File: config.mk
export PLATFORM = asap7
export DESIGN_NAME = load_store_unit
export DESIGN_NICKNAME = d
export VERILOG_FILES = /design/src/rtl/load_store_unit.sv
export SDC_FILE = /design/constraint.sdc
export NUM_CORES = 1
export LEC_CHECK = 0
export ABC_AREA = 1
export BUFFER_PORTS_ARGS = -buffer_cell BUFx2_ASAP7_75t_R
export CAP_MARGIN = 30
export CORE_UTILIZATION = 44
export CORNER = WC
export DETAILED_ROUTE_END_ITERATION = 10
export PLACE_DENSITY = 0.81
export SETUP_SLACK_MARGIN = 40.0
export SYNTH_ARGS = -nofsm -noshare
export SYNTH_HDL_FRONTEND = slang
export SYNTH_SLANG_ARGS = --single-unit
File: constraint.sdc
# times in ps, capacitances in fF
create_clock -name clock -period 399 [get_ports clock]
set_input_delay 99.75 -clock clock [delete_from_list [all_inputs] [get_ports clock]]
set_output_delay 99.75 -clock clock [all_outputs]
set_load 0.5 [all_outputs]
File: src/rtl/load_store_unit.sv
// ---------------------------------------------------------------------------
// load_store_unit
//
// Bridges a core-side load/store request port to a simple data-memory bus.
// Requests are issued to the bus combinationally in the same cycle they are
// presented. Loads carry a small tag (funct3 + byte offset) through an
// in-order FIFO so that the returning bus word can be lane-selected and
// sign/zero-extended when it comes back. Stores are fire-and-forget.
//
// Parameters
//   MAX_OUTSTANDING  loads issued to the bus and not yet answered (1..8)
//
// Ports
//   clock, reset          single clock, synchronous active-high reset
//   req_valid/req_ready   request handshake (consumed when both high)
//   req_store             1 = store, 0 = load
//   req_funct3            RV32I width/sign code (B, H, W, BU, HU)
//   req_address           byte address
//   req_write_data        store data, right-justified
//   resp_valid/resp_data  registered load result, one-cycle pulse
//   access_error          registered pulse for a consumed illegal request
//   protocol_error        sticky: bus_valid arrived with nothing outstanding
//   bus_address           word-aligned request address
//   bus_write_data        store data replicated onto every lane
//   bus_byte_enable       active lanes, zero when the bus is idle
//   bus_read_enable       load issued to the bus
//   bus_write_enable      store issued to the bus
//   bus_wait_req          bus back-pressure
//   bus_valid             load data valid (in issue order)
//   bus_read_data         load data word
// ---------------------------------------------------------------------------
module load_store_unit #(
    parameter int MAX_OUTSTANDING = 2
) (
    input  logic        clock,
    input  logic        reset,

    input  logic        req_valid,
    output logic        req_ready,
    input  logic        req_store,
    input  logic [2:0]  req_funct3,
    input  logic [31:0] req_address,
    input  logic [31:0] req_write_data,

    output logic        resp_valid,
    output logic [31:0] resp_data,
    output logic        access_error,
    output logic        protocol_error,

    output logic [31:0] bus_address,
    output logic [31:0] bus_write_data,
    output logic [3:0]  bus_byte_enable,
    output logic        bus_read_enable,
    output logic        bus_write_enable,
    input  logic        bus_wait_req,
    input  logic        bus_valid,
    input  logic [31:0] bus_read_data
);

    // Pointer width is kept at least one bit so a depth-1 FIFO still has a
    // legal (constant zero) pointer.
    localparam int PTR_W = (MAX_OUTSTANDING > 1) ? $clog2(MAX_OUTSTANDING) : 1;
    localparam int CNT_W = $clog2(MAX_OUTSTANDING + 1);

    localparam logic [CNT_W-1:0] DEPTH    = CNT_W'(MAX_OUTSTANDING);
    localparam logic [PTR_W-1:0] LAST_PTR = PTR_W'(MAX_OUTSTANDING - 1);

    // RV32I load/store width codes.
    localparam logic [2:0] F3_B  = 3'd0;
    localparam logic [2:0] F3_H  = 3'd1;
    localparam logic [2:0] F3_W  = 3'd2;
    localparam logic [2:0] F3_BU = 3'd4;
    localparam logic [2:0] F3_HU = 3'd5;

    // Everything needed to format a load once its data returns.
    typedef struct packed {
        logic [2:0] funct3;
        logic [1:0] offset;
    } tag_t;

    // -----------------------------------------------------------------------
    // State
    // -----------------------------------------------------------------------
    tag_t             tag_mem_q [MAX_OUTSTANDING];
    tag_t             tag_mem_d [MAX_OUTSTANDING];
    logic [PTR_W-1:0] wr_ptr_q, wr_ptr_d;
    logic [PTR_W-1:0] rd_ptr_q, rd_ptr_d;
    logic [CNT_W-1:0] count_q, count_d;
    logic             resp_valid_q, resp_valid_d;
    logic [31:0]      resp_data_q, resp_data_d;
    logic             access_error_q, access_error_d;
    logic             protocol_error_q, protocol_error_d;

    // -----------------------------------------------------------------------
    // Request decode
    // -----------------------------------------------------------------------
    logic        funct3_ok;
    logic        aligned;
    logic        legal;
    logic        has_room;
    logic [3:0]  lane_mask;
    logic [31:0] lane_data;
    logic        consume;
    logic        push;
    logic        pop;

    // NOTE: every signal written in an always_comb gets a default first, so
    // no path through the case statements leaves it unassigned (no latch).
    always_comb begin
        funct3_ok = 1'b0;
        case (req_funct3)
            F3_B, F3_H, F3_W: funct3_ok = 1'b1;
            F3_BU, F3_HU:     funct3_ok = !req_store;  // unsigned forms are load-only
            default:          funct3_ok = 1'b0;
        endcase

        // funct3[1:0] encodes the access size independent of signedness.
        aligned = 1'b0;
        case (req_funct3[1:0])
            2'b00:   aligned = 1'b1;
            2'b01:   aligned = !req_address[0];
            2'b10:   aligned = (req_address[1:0] == 2'b00);
            default: aligned = 1'b0;
        endcase

        lane_mask = 4'b1111;
        lane_data = req_write_data;
        case (req_funct3[1:0])
            2'b00: begin
                lane_mask = 4'b0001 << req_address[1:0];
                lane_data = {4{req_write_data[7:0]}};
            end
            2'b01: begin
                lane_mask = 4'b0011 << req_address[1:0];
                lane_data = {2{req_write_data[15:0]}};
            end
            default: begin
                lane_mask = 4'b1111;
                lane_data = req_write_data;
            end
        endcase
    end

    assign legal    = funct3_ok && aligned;
    // The stall decision uses the registered count only: a pop landing in
    // the same cycle as a full-FIFO load does not let that load through.
    assign has_room = (count_q < DEPTH);

    // -----------------------------------------------------------------------
    // Combinational issue path
    // -----------------------------------------------------------------------
    always_comb begin
        bus_address      = {req_address[31:2], 2'b00};
        bus_write_data   = lane_data;
        bus_read_enable  = req_valid && !req_store && legal && has_room;
        bus_write_enable = req_valid &&  req_store && legal;
        bus_byte_enable  = (bus_read_enable || bus_write_enable) ? lane_mask : 4'b0000;

        // Illegal requests are swallowed immediately and only flagged via
        // access_error; they never wait on the bus.
        if (!legal) begin
            req_ready = 1'b1;
        end else begin
            req_ready = !bus_wait_req && (req_store || has_room);
        end
    end

    assign consume = req_valid && req_ready;
    assign push    = consume && !req_store && legal;
    assign pop     = bus_valid && (count_q != '0);

    // -----------------------------------------------------------------------
    // Load data formatting for the FIFO head
    // -----------------------------------------------------------------------
    tag_t        head;
    logic [31:0] shifted;
    logic [31:0] load_result;

    always_comb begin
        head    = tag_mem_q[rd_ptr_q];
        // Bring the addressed byte/halfword down to bit 0.
        shifted = bus_read_data >> {head.offset, 3'b000};
        case (head.funct3)
            F3_B:    load_result = {{24{shifted[7]}},  shifted[7:0]};
            F3_H:    load_result = {{16{shifted[15]}}, shifted[15:0]};
            F3_BU:   load_result = {24'd0, shifted[7:0]};
            F3_HU:   load_result = {16'd0, shifted[15:0]};
            default: load_result = shifted;  // word: offset is always zero
        endcase
    end

    // -----------------------------------------------------------------------
    // Next-state logic
    // -----------------------------------------------------------------------
    function automatic logic [PTR_W-1:0] next_ptr(input logic [PTR_W-1:0] ptr);
        return (ptr == LAST_PTR) ? '0 : ptr + 1'b1;
    endfunction

    always_comb begin
        tag_mem_d        = tag_mem_q;
        wr_ptr_d         = wr_ptr_q;
        rd_ptr_d         = rd_ptr_q;
        count_d          = count_q;
        resp_valid_d     = pop;
        resp_data_d      = pop ? load_result : resp_data_q;
        access_error_d   = consume && !legal;
        protocol_error_d = protocol_error_q || (bus_valid && (count_q == '0));

        if (push) begin
            tag_mem_d[wr_ptr_q] = '{funct3: req_funct3, offset: req_address[1:0]};
            wr_ptr_d            = next_ptr(wr_ptr_q);
        end

        if (pop) begin
            rd_ptr_d = next_ptr(rd_ptr_q);
        end

        case ({push, pop})
            2'b10:   count_d = count_q + 1'b1;
            2'b01:   count_d = count_q - 1'b1;
            default: count_d = count_q;
        endcase
    end

    // -----------------------------------------------------------------------
    // Registers
    // -----------------------------------------------------------------------
    // NOTE: sequential state uses non-blocking assignments so every flop
    // samples the values from before the edge, regardless of statement order.
    always_ff @(posedge clock) begin
        if (reset) begin
            wr_ptr_q         <= '0;
            rd_ptr_q         <= '0;
            count_q          <= '0;
            resp_valid_q     <= 1'b0;
            resp_data_q      <= '0;
            access_error_q   <= 1'b0;
            protocol_error_q <= 1'b0;
        end else begin
            wr_ptr_q         <= wr_ptr_d;
            rd_ptr_q         <= rd_ptr_d;
            count_q          <= count_d;
            resp_valid_q     <= resp_valid_d;
            resp_data_q      <= resp_data_d;
            access_error_q   <= access_error_d;
            protocol_error_q <= protocol_error_d;
        end
    end

    // NOTE: tag storage is deliberately left out of reset; an entry is only
    // read after it has been written, because count gates every pop.
    always_ff @(posedge clock) begin
        tag_mem_q <= tag_mem_d;
    end

    assign resp_valid     = resp_valid_q;
    assign resp_data      = resp_data_q;
    assign access_error   = access_error_q;
    assign protocol_error = protocol_error_q;

endmodule

File: asap7_excerpts/config.mk
# From asap7/config.mk (excerpt)
# A value set with ?= is a default, which the design's own settings replace.
export DONT_USE_CELLS          = *x1p*_ASAP7* *xp*_ASAP7*
export DONT_USE_CELLS          += SDF* ICG*
export IO_PLACER_H             ?= M4
export IO_PLACER_V             ?= M5
export MIN_ROUTING_LAYER       ?= M2
export MIN_CLK_ROUTING_LAYER   ?= M4
export MAX_ROUTING_LAYER       ?= M7
File: asap7_excerpts/tech.lef
# From asap7/lef/asap7_tech_1x_201209.lef (excerpt)
LAYER M1
  TYPE ROUTING ;
  DIRECTION VERTICAL ;
  PITCH 0.036 ;
  WIDTH 0.018 ;
END M1
LAYER M2
  TYPE ROUTING ;
  DIRECTION HORIZONTAL ;
  WIDTH 0.018 ;
  PITCH 0.045 0.036 ;
END M2
LAYER M3
  TYPE ROUTING ;
  DIRECTION VERTICAL ;
  PITCH 0.036 ;
  WIDTH 0.018 ;
END M3
LAYER M4
  TYPE ROUTING ;
  DIRECTION HORIZONTAL ;
  PITCH 0.048 ;
  WIDTH 0.024 ;
END M4
LAYER M5
  TYPE ROUTING ;
  DIRECTION VERTICAL ;
  PITCH 0.048 ;
  WIDTH 0.024 ;
END M5
LAYER M6
  TYPE ROUTING ;
  DIRECTION HORIZONTAL ;
  PITCH 0.064 ;
  WIDTH 0.032 ;
END M6
LAYER M7
  TYPE ROUTING ;
  DIRECTION VERTICAL ;
  PITCH 0.064 ;
  WIDTH 0.032 ;
  TYPE ROUTING ;
  DIRECTION VERTICAL ;
END M7
# From asap7/lef/asap7sc7p5t_28_R_1x_220121a.lef (excerpt)
SITE asap7sc7p5t
  CLASS CORE ;
  SIZE 0.054 BY 0.270 ;
END asap7sc7p5t
File: asap7_excerpts/setRC.tcl
# From asap7/setRC.tcl (excerpt)
# kohm/um and fF/um, for estimates until the routed wires are extracted.
set_layer_rc -layer M2 -resistance 4.62311E-02 -capacitance 1.84542E-01
set_layer_rc -layer M3 -resistance 3.63251E-02 -capacitance 1.53955E-01
set_layer_rc -layer M4 -resistance 2.03083E-02 -capacitance 1.89434E-01
set_layer_rc -layer M5 -resistance 1.93005E-02 -capacitance 1.71593E-01
set_layer_rc -layer M6 -resistance 1.18619E-02 -capacitance 1.76146E-01
set_layer_rc -layer M7 -resistance 1.25311E-02 -capacitance 1.47030E-01
set_wire_rc -signal -resistance 3.23151E-02 -capacitance 1.73323E-01
set_wire_rc -clock -resistance 5.13971E-02 -capacitance 1.44549E-01
File: asap7_excerpts/cells.lib
/* An excerpt, not the whole library; the values are those that the flow read. Cells: for some kinds
   of gate, the type with the most instances after synthesis (run 1). It also covers part of the
   worst setup path after synthesis (run 1). Some of that path's arcs have their delay table, in
   full. Further tables are examples, with their first few index points only. Units and nominal
   conditions, the same in each file, are given once. Everything else is left out. */
/* asap7/lib/NLDM/asap7sc7p5t_AO_RVT_SS_nldm_211120.lib.gz */
library (asap7sc7p5t_AO_RVT_SS_nldm_211120) {
  delay_model : table_lookup;
  capacitive_load_unit (1,ff);
  leakage_power_unit : "1pW";
  time_unit : "1ps";
  voltage_unit : "1V";
  nom_temperature : 100;
  nom_voltage : 0.63;
  operating_conditions (PVT_0P63V_100C) {
    process : 1;
    temperature : 100;
    voltage : 0.63;
  }
  lu_table_template (delay_template_7x7_x1) {
    variable_1 : input_net_transition;
    variable_2 : total_output_net_capacitance;
  }
  power_lut_template (power_template_7x7_x1) {
    variable_1 : input_transition_time;
    variable_2 : total_output_net_capacitance;
  }
  cell (AOI21x1_ASAP7_75t_R) {
    area : 0.11664;
    leakage_power () {
      value : 1808.77;
    }
    pin (Y) {
      direction : output;
      function : "(!A1 * !B) + (!A2 * !B)";
      timing () {
        related_pin : "A1";
        timing_sense : negative_unate;
        timing_type : combinational;
        cell_rise (delay_template_7x7_x1) {
          index_1 ("5, 10, 20, 40, 80, 160, 320");
          index_2 ("0.36, 0.72, 1.44, 2.88, 5.76, 11.52, 23.04");
          values ( \
            "12.0445, 14.5027, 19.2358, 28.4941, 46.7844, 83.2488, 156.093", \
            "13.2334, 15.7095, 20.5111, 29.8034, 48.1686, 84.6802, 157.545", \
            "15.4834, 18.0804, 22.9073, 32.2839, 50.7573, 87.3244, 160.186", \
            "18.338, 21.5428, 27.2015, 37.0366, 55.6323, 92.2663, 165.26", \
            "22.2582, 26.2221, 33.3225, 45.2268, 65.6688, 102.351, 175.213", \
            "27.0795, 32.3916, 41.392, 56.5063, 81.243, 122.279, 195.439", \
            "33.5849, 40.2557, 51.9397, 71.538, 102.862, 152.812, 235.795" \
          );
        }
      }
      internal_power () {
        related_pin : "B";
        when : "(!A1 * !A2)";
        rise_power (power_template_7x7_x1) {
          index_1 ("5, 10");
          index_2 ("0.36, 0.72");
          values ( \
            "0.200652, 0.203109", \
            "0.197194, 0.198497" \
          );
        }
      }
    }
    pin (A1) {
      direction : input;
      capacitance : 1.02945;
    }
    pin (A2) {
      direction : input;
      capacitance : 0.885352;
    }
    pin (B) {
      direction : input;
      capacitance : 1.06635;
    }
  }
}
/* asap7/lib/NLDM/asap7sc7p5t_INVBUF_RVT_SS_nldm_220122.lib.gz */
library (asap7sc7p5t_INVBUF_RVT_SS_nldm_211120) {
  lu_table_template (delay_template_7x7_x1) {
    variable_1 : input_net_transition;
    variable_2 : total_output_net_capacitance;
  }
  cell (BUFx2_ASAP7_75t_R) {
    area : 0.0729;
    leakage_power () {
      value : 1885.9;
    }
    pin (Y) {
      direction : output;
      function : "A";
    }
    pin (A) {
      direction : input;
      capacitance : 0.5065;
    }
  }
  cell (BUFx6f_ASAP7_75t_R) {
    area : 0.1458;
    pin (Y) {
      direction : output;
      function : "A";
      timing () {
        related_pin : "A";
        timing_sense : positive_unate;
        timing_type : combinational;
        cell_rise (delay_template_7x7_x1) {
          index_1 ("5, 10, 20, 40, 80, 160, 320");
          index_2 ("2.88, 5.76, 11.52, 23.04, 46.08, 92.16, 184.32");
          values ( \
            "20.5335, 24.3213, 31.0418, 43.7513, 68.6791, 118.332, 217.476", \
            "22.4354, 26.2877, 32.9521, 45.683, 70.6435, 120.283, 219.439", \
            "26.0903, 29.8465, 36.5101, 49.2132, 74.2049, 123.891, 223.056", \
            "32.6793, 36.4116, 43.1712, 55.8653, 80.8319, 130.511, 229.672", \
            "41.9632, 45.89, 52.7456, 65.4894, 90.5078, 140.126, 239.295", \
            "55.0518, 59.2984, 66.3618, 79.146, 104.113, 153.693, 252.871", \
            "72.2747, 77.3622, 84.9622, 97.9026, 122.668, 172.183, 271.924" \
          );
        }
      }
    }
    pin (A) {
      direction : input;
      capacitance : 1.11924;
    }
  }
  cell (INVx1_ASAP7_75t_R) {
    area : 0.04374;
    leakage_power () {
      value : 707.158;
    }
    pin (Y) {
      direction : output;
      function : "!A";
    }
    pin (A) {
      direction : input;
      capacitance : 0.578766;
    }
  }
}
/* asap7/lib/NLDM/asap7sc7p5t_OA_RVT_SS_nldm_211120.lib.gz */
library (asap7sc7p5t_OA_RVT_SS_nldm_211120) {
  lu_table_template (delay_template_7x7_x1) {
    variable_1 : input_net_transition;
    variable_2 : total_output_net_capacitance;
  }
  power_lut_template (power_template_7x7_x1) {
    variable_1 : input_transition_time;
    variable_2 : total_output_net_capacitance;
  }
  cell (OAI21x1_ASAP7_75t_R) {
    area : 0.11664;
    leakage_power () {
      value : 1909.21;
    }
    pin (Y) {
      direction : output;
      function : "(!A1 * !A2) + (!B)";
      timing () {
        related_pin : "A2";
        timing_sense : negative_unate;
        timing_type : combinational;
        cell_fall (delay_template_7x7_x1) {
          index_1 ("5, 10, 20, 40, 80, 160, 320");
          index_2 ("0.72, 1.44, 2.88, 5.76, 11.52, 23.04, 46.08");
          values ( \
            "10.9472, 14.1369, 20.4552, 33.0275, 58.1278, 108.28, 208.552", \
            "12.3579, 15.5577, 21.8697, 34.47, 59.5622, 109.704, 209.95", \
            "14.9205, 18.25, 24.5321, 37.1609, 62.2959, 112.46, 212.663", \
            "18.8855, 22.7291, 29.7873, 42.5537, 67.5374, 117.713, 217.985", \
            "24.6344, 29.6402, 38.1555, 52.697, 78.3975, 128.618, 228.891", \
            "32.2809, 39.1273, 50.472, 68.7485, 98.4103, 150.549, 250.888", \
            "42.4295, 51.7722, 67.3985, 91.4847, 128.525, 189.659, 293.727" \
          );
        }
      }
      internal_power () {
        related_pin : "B";
        when : "(!A1 * A2)";
        rise_power (power_template_7x7_x1) {
          index_1 ("5, 10, 20");
          index_2 ("0.72, 1.44");
          values ( \
            "0.260313, 0.26357", \
            "0.255686, 0.258936", \
            "0.249446, 0.253824" \
          );
        }
      }
    }
    pin (A1) {
      direction : input;
      capacitance : 1.02824;
    }
    pin (A2) {
      direction : input;
      capacitance : 0.874367;
    }
    pin (B) {
      direction : input;
      capacitance : 1.16756;
    }
  }
}
Use of the excerpt's cells after synthesis (run 1)
{ "synth_cells_by_type": {"columns": ["cell_type", "count", "area_um2"], "rows": [
  ["INVx1", 80, 3.499],
  ["AOI21x1", 68, 7.932],
  ["BUFx2", 61, 4.447],
  ["OAI21x1", 57, 6.648],
  ["BUFx6f", 4, 0.583],
  ["other types (16)", 249, 32.805],
  ["all cells", 519, 55.914]
]} }

Worst setup path after synthesis (run 1), arc by arc
OpenSTA, ideal clock, no wires.
{ "synth_path_start": {"kind": "flip-flop to flip-flop", "launch_clk_at_ps": 0.0} }
{ "synth_arcs": {"columns": ["cell_type", "pins", "edge_in_out", "in_slew_ps", "load_fF", "arc_delay_ps"], "rows": [
  ["DFFHQNx1", "CLK to QN", "rise to fall", 0.0, 4.41, 98.6],
  ["INVx1", "A to Y", "fall to rise", 69.1, 3.35, 49.6],
  ["NAND2x1", "B to Y", "rise to fall", 62.9, 2.69, 35.0],
  ["NAND2x1", "B to Y", "fall to rise", 40.9, 5.08, 53.8],
  ["OAI21x1", "A2 to Y", "rise to fall", 84.2, 0.87, 26.1],
  ["OAI21x1", "A2 to Y", "fall to rise", 37.1, 7.32, 65.3],
  ["BUFx6f", "A to Y", "rise to rise", 114.1, 8.89, 55.4],
  ["AOI21x1", "A2 to Y", "rise to fall", 30.3, 1.03, 18.3],
  ["AOI21x1", "A1 to Y", "fall to rise", 28.0, 0.52, 17.9]
]} }
{ "synth_capture": {"arrival_time_ps": 419.9, "required_ps": 369.0, "path_slack_ps": -50.9} }

==> run metrics, run 1 <==
largest net degree at the start of global routing 29; total core area 124 um^2; Max transition margin 58.4%; worst r2r path cells 9; die area 176 um^2; min-delay src req_valid; Worst EP required 299 ps; Startpoint Class register; Syn Area/Cell 0.108 um^2; Seq pwr share 29.9%; Area Overhead vs Synth 37.4%; kind of critical path register to primary output; hold_buf cts 0; Core Rows 41; RSZ-0062 raised after global routing yes; I/O Buffers 148; nets 792; CP max FO 4; hold endpoint access_error; area share of the largest cell type after synthesis 25.6%; maximum VDD drop 3.98 mV; CTS Root Cell BUFx4; via count 5112; Final WS setup -31.0 ps; Pint 0.000265 W; htree depth 2; Unique masters post-synth 21; skew final 7.41 ps; vias per cell 6.64; GPL Wtd Cong 0.609; post-synth top area cell DFFHQNx1; M3 WL 803 um; Critical R2R Launch rd_ptr_q; Die X-Extent 13.3 um; DR WL/cell 1.99 um; Starting Density 45.0%; post-layout util 61.8%; setup TNS -169 ps; first-pass GRT wire length 2320 um; Reg2Reg Setup Slack -5 ps; post-layout min period 430 ps; Routed Wire Length 1540 um; Overflow after GRT 0; MaxCap Viol Count 0; vias in the first global route 4922; layout cell share with drive strength beyond 1 43.5%; failing checks negative setup slack; Clock Latency Late Sink 88 ps; M2 WL 453 um; Area contributors post-synth DFFHQNx1 (26%), AOI21x1 (14%), OAI21x1 (12%), AO21x1 (8.1%), BUFx2 (8.0%); die height 13.3 um; hold depth 2; Iter 0 DRT Violations 55; fillers 582; final setup fails 22; FF-to-FF End resp_data[10]; Storage cell area 14.3 um^2; fraction of the cycle the final worst path needs 108%; Reg clk slew, reported paths 46 ps; YS warnings 1; Residual DRC 0; Pwr per Cell Area 5730 nW/um^2; Final ANT Viol Nets 0; post-synthesis sequential area ratio 25.6%; CTS Buffer Depth 2; Clk pwr share 15.7%; Max Clk Rate 2330 MHz; Net Switching 0.000174 W; part of the power in combinational logic 54.3%; flops & latches, synth 49; first-pass iteration count of the detailed router 3; static leakage 1050 nW; WP data arrival 330 ps; Routed M4 length 195 um; diodes inserted 0; I/O pin count 211; CTS tree built; synthesized area 55.9 um^2; CP Capture Type primary output; Mapped Cells 519; fin. max-slew vios 0; clk sink count 49; Net Sw Frac 39.6%; Final Hold Vio Count 0; status finished with violations; area of the multi-input gates 33.6 um^2; post-DP HPWL 1140 um; Hold Path Class input pin to register; Worst Max-Slew Pin Slew 133 ps; Num CTS Buffers 5; All-Layer GR Usage 9.99%
==> per-layer routing <==
| layer | vias up | track usage (%) |
|---|---|---|
| M7 | - | 0 |
| M6 | 0 | 0.176 |
| M5 | 10 | 3.66 |
| M4 | 119 | 4.86 |
| M3 | 366 | 21.6 |
| M2 | 2641 | 18.5 |
| M1 | 1976 | - |
==> metrics by stage <==
step / hold slack (ps) / worst slack, ps / area (um^2) / std cells / power [W]
finish: 38.5 / -31.0 / 76.8 / 770 / 0.000441
global route: 35.8 / -45.3 / 76.8 / 770 / 0.000455
detailed placement: 92.4 / -43.3 / 68.2 / 728 / 0.000338
CTS: 36.8 / -22.5 / 74.2 / 758 / 0.000427
floorplan: 87.9 / -40.9 / 56.2 / 520 / 0.000293
global placement: 90.9 / -35.8 / 68.2 / 728 / 0.000335
==> sequential cells by signal, indices dropped and copies added (netlist names) <==
| register | cells |
|---|---|
| resp_data | 32 |
| tag_mem_q | 10 |
| count_q | 2 |
| access_error | 1 |
| protocol_error | 1 |
| rd_ptr_q | 1 |
| resp_valid | 1 |
| wr_ptr_q | 1 |
==> cell usage after synthesis <==
cell type and count:
OAI21x1 57, INVx1 80, OA21x2 22, TIELOx1 1, AOI21x1 68, AND2x2 13, DFFHQNx1 49, BUFx3 3
NAND3x1 1, INVx4 1, BUFx6f 4, AO221x1 8, AND3x1 11, NAND2x1 46, NOR3x1 1, AO21x1 52
NAND2x2 1, OR2x2 4, NOR2x1 35, BUFx2 61, XOR2x2 1
==> power groups by stage <==
stage	registers, W	clock network [W]	logic [W]
detailed placement	0.000138	0	0.000201
global route	0.000132	0.0000728	0.000250
finish	0.000132	0.0000692	0.000239
CTS	0.000132	0.0000692	0.000226
global placement	0.000137	0	0.000197
floorplan	0.000137	0	0.000156
==> cell usage in the layout (no fill, tap or decap), types with 6 or more instances in the layout <==
cell type,count
BUFx2,142
INVx1,73
AOI21x1,68
OAI21x1,57
AO21x1,52
DFFHQNx1,49
BUFx3,46
NAND2x1,36
NOR2x1,31
BUFx6f,24
OA21x2,22
BUFx12f,13
AND3x1,11
AND2x2,11
NAND2x2,11
AO221x1,8
BUFx4,6
==> how the worst max path moves through the flow <==
stage	start	endpoint	cells past startpoint
2_1_floorplan	rd_ptr_q	resp_data[16]	8
3_3_place_gp	req_address[0]	bus_byte_enable[1]	8
3_5_place_dp	req_address[0]	bus_byte_enable[1]	8
4_1_cts	count_q[1]	bus_byte_enable[1]	4
5_1_grt	count_q[1]	bus_byte_enable[1]	4
6_report	count_q[1]	bus_byte_enable[1]	4
==> worst max-delay path: stages, from the launching register on <==
cell      delay (ps)
DFFHQNx1          96
BUFx3             39
OAI21x1           41
NOR2x1            33
BUFx3             33
==> repair_timing <==
item	4_1_cts	5_1_grt
endpoints found under the hold margin	0	0
gates cloned	5	2
endpoints found under the setup margin	64	62
setup buffers	17	10
gates resized for setup	109	39
pin swaps	50	42
==> final cells by class <==
class	count	share of cell area, %
Multi-Input combinational cell	320	43.8
Timing Repair Buffer	228	28.1
Sequential cell	49	18.6
Inverter	81	5.07
Tap cell	82	3.11
Clock buffer	6	0.930
Clock inverter	2	0.266
Tie cell	2	0.114
==> cells by family after synthesis <==
logic type,synth area share (%)
AND/OR/NAND/NOR,17.9
AO/OA/AOI/OAI,40.3
other,0.0782
XOR/XNOR,0.287
flip-flops,25.6
buffers and inverters,15.9
Power figures use the tool's default switching activity.
==> run 2, diff against run 1 <==
--- a/config.mk
+++ b/config.mk
@@ -5,7 +5,7 @@
 export SDC_FILE = /design/constraint.sdc
 export NUM_CORES = 1
 export LEC_CHECK = 0
-export ABC_AREA = 1
+export ABC_AREA = 0
 export BUFFER_PORTS_ARGS = -buffer_cell BUFx2_ASAP7_75t_R
 export CAP_MARGIN = 30
 export CORE_UTILIZATION = 44
==> run 2 against run 1 <==
Against the previous run: the run still ends with negative setup slack unresolved; die area shrank 0.89%; clock skew fell by 1.4 ps; utilization fell by 3.2 points; sequential share of layout area rose by 1.1 points; largest cell class unchanged; critical path type is now input pin to primary output; critical endpoint is now bus_byte_enable[2]; count of clock-buffer cells in the layout unchanged; sequential power barely moved; clock power rose by 19%; combinational power down 26%.
==> run metrics, run 2 <==
flops & latches, synth 49 (unchanged); Critical R2R Launch rd_ptr_q; static leakage 1040 nW (-0.91%); skew final 6.04 ps (-1.37 ps); I/O Buffers 148 (unchanged); kind of critical path input pin to primary output; top_reg_cell synth DFFHQNx1; Mapped Cells 496 (-4.4%); YS warnings 1 (unchanged); crit-path cells BUFx12f > OR4x1 > NAND2x1 > OA211x2 > OA21x2 > BUFx3; die area 175 um^2 (-0.89%); Worst path top cell family by delay simple AND/OR/NAND/NOR gates; hold_buf cts 0 (unchanged); post-layout util 58.6% (-3.2 points); Max transition margin 71.9% (+14 points); DR WL/cell 2.14 um (+7.3%); status finished with violations; Iter 0 DRT Violations 147 (+170%); max reg flops 32 (unchanged); I/O pin count 211 (unchanged); total core area 124 um^2 (-0.48%); htree depth 2 (unchanged); Final Hold Vio Count 0 (unchanged); Final ANT Viol Nets 0 (unchanged); Routed M4 length 210 um (+7.7%); Pwr per Cell Area 5420 nW/um^2 (-5.5%); CP Capture Type primary output; failing checks negative setup slack; layout cell share with drive strength beyond 1 59.5% (+16 points); Reg clk slew, reported paths 46 ps (about the same); fin. max-slew vios 0 (unchanged); Overflow after GRT 0 (unchanged); M3 WL 689 um (-14%); post-layout min period 422 ps (-7.79 ps); RSZ-0062 raised after global routing yes; Max Used Layer M6; first-pass iteration count of the detailed router 4 (+1); clk sink count 49 (unchanged); leading cell type in the layout, fill and taps excluded BUFx2; Synth top cells by count BUFx2 (85), AO21x1 (72), OA21x2 (55), INVx1 (53), OA211x2 (51); synthesized area 55.3 um^2 (-1.0%); fillers 580 (-0.34%); via count 5045 (-1.3%); GPL Wtd Cong 0.593 (-2.7%); fraction of the cycle the final worst path needs 106% (-2.0 points); WP data arrival 322 ps (-8 ps); CP max FO 4 (unchanged); crit-path max cell delay 66 ps (-30 ps); Unique masters post-synth 31 (+48%); largest net degree at the start of global routing 38 (+31%); Area contributors post-synth DFFHQNx1 (26%), AO21x1 (11%), BUFx2 (11%), OA211x2 (11%), OA21x2 (10%); post-DP HPWL 1110 um (-2.3%); All-Layer GR Usage 9.80% (-0.19 points); most frequent cells in the layout BUFx2 (137), AO21x1 (71), OA21x2 (55); post-synthesis sequential area ratio 25.8% (+0.27 points); Core Rows 41 (unchanged); Starting Density 44.7% (-0.25 points); Max Clk Rate 2370 MHz (+1.8%); maximum VDD drop 3.15 mV (-21%); Die X-Extent 13.2 um (-0.44%); post-route insts no fill 700 (-9.1%); vias per cell 7.21 (+8.6%); min-delay src reset; final setup fails 30 (+36%); post-synth top area cell DFFHQNx1; Worst EP required 299 ps (about the same); Clock Latency Late Sink 86 ps (about the same); Residual DRC 0 (unchanged); CTS tree built; Area Overhead vs Synth 31.1%; nets 722 (-8.8%); top-count cell post-synth BUFx2; diodes inserted 0 (unchanged); die height 13.2 um (-0.44%); first-pass GRT wire length 2270 um (-2.3%); Worst Setup SP req_address[1]; Worst Max-Slew Pin Slew 89.8 ps (-43.4 ps); Hold Path Class input pin to register; Placed Cells 683 (-6.2%); worst path buffer plus inverter count 2 (unchanged); vias in the first global route 4805 (-2.4%); FFs w/ async S/R, synth 0% (unchanged); Final WS setup -23.2 ps (+7.79 ps); CTS Buffer Depth 2 (unchanged); M2 WL 503 um (+11%); area share of the largest cell type after synthesis 25.8% (+0.27 points); MaxCap Viol Count 0 (unchanged); Routed Wire Length 1500 um (-2.5%); Startpoint Class input pin; CTS Root Cell BUFx4; Syn Area/Cell 0.112 um^2 (+3.5%); critical path's slowest cell OR4x1; Num CTS Buffers 5 (unchanged)
## run 2: logic make-up after synthesis
family / count (synthesis) / synth area share (%)
compound gates: 222 / 43.9
other cells: 1 / 0.0791
flops: 49 / 25.8
simple gates: 76 / 12.3
xor+xnor: 3 / 0.870
buf+inv: 145 / 17.0
## run 2: path summary, 6_finish.rpt
| check | endpoint | slack [ps] | cells past startpoint |
|---|---|---|---|
| worst max-delay path | bus_byte_enable[2] | -23 | 6 |
| worst max register to register | resp_data[9] | -17 | 7 |
| worst min-delay path | access_error | 41 | 3 |
| worst min register to register | tag_mem_q[4] | 101 | 2 |
## run 2: report_power, final
part / internal, W / total, W / switching, W
combinational: 0.0000961 / 0.000178 / 0.0000806
clock: 0.0000406 / 0.0000826 / 0.0000420
sequential: 0.000128 / 0.000133 / 0.00000547
total: 0.000264 / 0.000393 / 0.000128
## run 2: routing by layer
metal	vias to the layer above	track usage, %
M1	1918	-
M3	407	18.6
M7	-	0
M5	12	3.87
M4	132	5.11
M2	2576	20.5
M6	0	0.284
## run 2: timing repair
| action | 4_1_cts | 5_1_grt |
|---|---|---|
| cloned | 1 | 3 |
| setup buffers | 4 | 1 |
| gates resized for setup | 77 | 37 |
| pin swaps | 24 | 33 |
| endpoints found under the setup margin | 64 | 76 |
## run 2: worst reg2reg max path: stages (launching register included)
cell and delay (ps):
DFFHQNx2 115, BUFx6f 40, BUFx6f 27, OA21x2 46
OAI22x1 39, BUFx3 42, AO31x2 47, OA21x2 41
## run 2: layout make-up
| cell class | instances | area (um^2) | share of cell area (%) |
|---|---|---|---|
| Clock buffer | 6 | 0.948 | 1.31 |
| Sequential cell | 49 | 14.3 | 19.7 |
| Multi-Input combinational cell | 302 | 33.4 | 46.0 |
| Inverter | 54 | 2.46 | 3.40 |
| Clock inverter | 2 | 0.233 | 0.322 |
| Tap cell | 82 | 2.39 | 3.30 |
| Tie cell | 2 | 0.0875 | 0.121 |
| Timing Repair Buffer | 203 | 18.7 | 25.8 |
## run 2: metrics by stage
stage	power, W	setup TNS (ps)	setup slack (ps)	area, um^2	hold slack [ps]
finish	0.000393	-351	-23.2	72.6	41.3
global route	0.000405	-480	-28.4	72.6	41.5
CTS	0.000384	-125	-23.6	70.4	40.2
detailed placement	0.000293	-883	-33.8	65.9	99.8
global placement	0.000291	-700	-26.6	65.9	99.0
floorplan	0.000260	-589	-56.7	55.8	94.0
==> run 3, diff against run 2 <==
--- a/config.mk
+++ b/config.mk
@@ -6,10 +6,11 @@
 export NUM_CORES = 1
 export LEC_CHECK = 0
 export ABC_AREA = 0
-export BUFFER_PORTS_ARGS = -buffer_cell BUFx2_ASAP7_75t_R
+export BUFFER_PORTS_ARGS = -buffer_cell BUFx4_ASAP7_75t_R
 export CAP_MARGIN = 30
 export CORE_UTILIZATION = 44
 export CORNER = WC
+export CTS_CLUSTER_DIAMETER = 20
 export DETAILED_ROUTE_END_ITERATION = 10
 export PLACE_DENSITY = 0.81
 export SETUP_SLACK_MARGIN = 40.0
==> run 3 against run 2 <==
Against the previous run: the run still ends with negative setup slack unresolved; non-clock buffer count is 18 higher; critical path depth stayed put; cell area is 8.5% higher; register-to-register slack hardly changed; count of clock-buffer cells in the layout is 1 higher; flip-flop and latch count stayed put; clock power is 21% higher; sequential power hardly changed; total power is 10% higher; largest cell class unchanged; largest power group unchanged; highest routed layer unchanged.
==> run metrics, run 3 (synthesis results as in run 2) <==
CP max FO 4 (unchanged); I/O Buffers 148 (unchanged); hold_buf cts 0 (unchanged); Max transition margin 72.2% (+0.32 points); RSZ-0062 raised after global routing yes; FF-to-FF End resp_data[25]; CTS tree built; Area Overhead vs Synth 42.2%; Critical R2R Launch rd_ptr_q; largest net degree at the start of global routing 29 (-24%); Worst Max-Slew Pin Slew 88.8 ps (-1.02 ps); failing checks negative setup slack; Net Sw Frac 30.4% (-2.1 points); crit-path max cell delay 52 ps (-14 ps); critical path's slowest cell OA211x2; CTS Buffer Depth 2 (unchanged); die height 13.2 um (unchanged); WP data arrival 328 ps (+6 ps); Final ANT Viol Nets 0 (unchanged); CTS Root Cell BUFx4; total core area 124 um^2 (unchanged); post-layout min period 428 ps (+5.63 ps); Iter 0 DRT Violations 177 (+20%); worst setup path endpoint bus_byte_enable[2]; crit-path cells BUFx4 > AO221x1 > NAND2x1 > OA211x2 > OA21x2 > BUFx6f; final setup fails 30 (unchanged); Reg clk slew, reported paths 46 ps (about the same); All-Layer GR Usage 10.9% (+1.1 points); first-pass iteration count of the detailed router 4 (unchanged); Placed Cells 682 (-0.15%); Pint 0.000300 W (+14%); post-layout power 0.000433 W (+10%); via count 5221 (+3.5%); Die X-Extent 13.2 um (unchanged); Seq pwr share 30.7% (-3.1 points); static leakage 1210 nW (+17%); post-DP HPWL 1130 um (+1.0%); Reg2Reg Setup Slack -16 ps (about the same); post-route insts no fill 718 (+2.6%); Hold Path Class input pin to register; Starting Density 44.7% (unchanged); worst path buffer plus inverter count 2 (unchanged); Pwr per Cell Area 5510 nW/um^2 (+1.6%); worst r2r path cells 6 (-1); Residual DRC 0 (unchanged); Clock Latency Late Sink 86 ps (about the same); Core Rows 41 (unchanged); GPL Wtd Cong 0.579 (-2.3%); leading cell type in the layout, fill and taps excluded BUFx4; Routed Wire Length 1600 um (+7.1%); fin. max-slew vios 0 (unchanged); Overflow after GRT 0 (unchanged); die area 175 um^2 (unchanged); diodes inserted 0 (unchanged); most frequent cells in the layout BUFx4 (117), AO21x1 (71), OA21x2 (55); Worst path top cell family by delay compound AO/OA/AOI/OAI gates; part of the power in combinational logic 46.1% (+1.0 points); kind of critical path input pin to primary output; Net Switching 0.000132 W (+3.0%); Num CTS Buffers 5 (unchanged); status finished with violations; Max Clk Rate 2340 MHz (-1.3%); Clk pwr share 23.1% (+2.1 points); Final WS setup -28.8 ps (-5.63 ps); htree depth 2 (unchanged); Crit path depth 6 (unchanged); skew final 6.34 ps (+0.301 ps); Final Hold Vio Count 0 (unchanged); I/O pin count 211 (unchanged); DP Worst Slack -46.7 ps (-12.9 ps); Startpoint Class input pin; nets 740 (+2.5%); max reg flops 32 (unchanged); Worst Setup SP req_store; first-pass GRT wire length 2490 um (+10%); vias in the first global route 5025 (+4.6%); MaxCap Viol Count 0 (unchanged); maximum VDD drop 4.42 mV (+40%); Worst EP required 299 ps (about the same); setup TNS -355 ps (-4.79 ps); fraction of the cycle the final worst path needs 107% (+1.4 points); clk sink count 49 (unchanged); layout cell share with drive strength beyond 1 61.2% (+1.6 points); DR WL/cell 2.23 um (+4.4%); CP Capture Type primary output; vias per cell 7.27 (+0.89%)
## run 3: cell types whose count changed in the layout (fill, tap and decap cells not counted), sizes merged
cell and change:
BUF +19, CKINVDC +1, INV -2
## run 3: what timing repair did
action / in CTS / in global routing
gates resized for setup: 119 / 13
setup buffers: 13 / 3
setup endpoints to repair: 63 / 69
gates cloned: 11 / 1
pin swaps: 67 / 41
## run 3: worst min-delay path by stage
stage	start	endpoint	slack, ps	cells after the start
after floorplan	tag_mem_q[4]	tag_mem_q[4]	94	2
after global placement	tag_mem_q[4]	tag_mem_q[4]	99	2
after detailed placement	tag_mem_q[9]	tag_mem_q[9]	98	2
after CTS	reset	access_error	46	3
after global routing	reset	access_error	46	3
final	reset	access_error	47	3
## run 3: metrics by stage
stage          cell area, um^2  utilization [%]  hold slack [ps]
2_1_floorplan             55.8                -             94.0
3_3_place_gp              70.0             56.5             98.8
3_5_place_dp              70.0             56.5             97.7
4_1_cts                   78.0             63.1             45.6
5_1_grt                   78.7             63.6             46.3
6_report                  78.7             63.6             46.9
## run 3: layer usage
metal	up-vias	GRT usage [%]	wire [um]
M6	0	0.284	2
M7	-	0	0
M2	2628	22.5	507
M5	12	3.80	95
M3	481	21.6	745
M4	146	5.65	253
M1	1954	-	-
## run 3: power by group through the flow
stage	logic, W	clock network [W]	registers [W]
2_1_floorplan	0.000121	0	0.000138
3_3_place_gp	0.000167	0	0.000138
3_5_place_dp	0.000168	0	0.000138
4_1_cts	0.000196	0.000101	0.000133
5_1_grt	0.000207	0.000104	0.000134
6_report	0.000200	0.000100	0.000133
## run 3: area by class of cell
type,count,area (um^2)
Clock inverter,1,0.350
Tie cell,2,0.0875
Tap cell,82,2.39
Fill cell,572,45.1
Clock buffer,7,1.39
Multi-Input combinational cell,302,32.6
Timing Repair Buffer,221,25.0
Inverter,54,2.54
Sequential cell,49,14.3
## run 3: tightest hold or removal path, cell delays in order
cell   delay, ps
BUFx4         28
OR3x1         23
INVx1         10
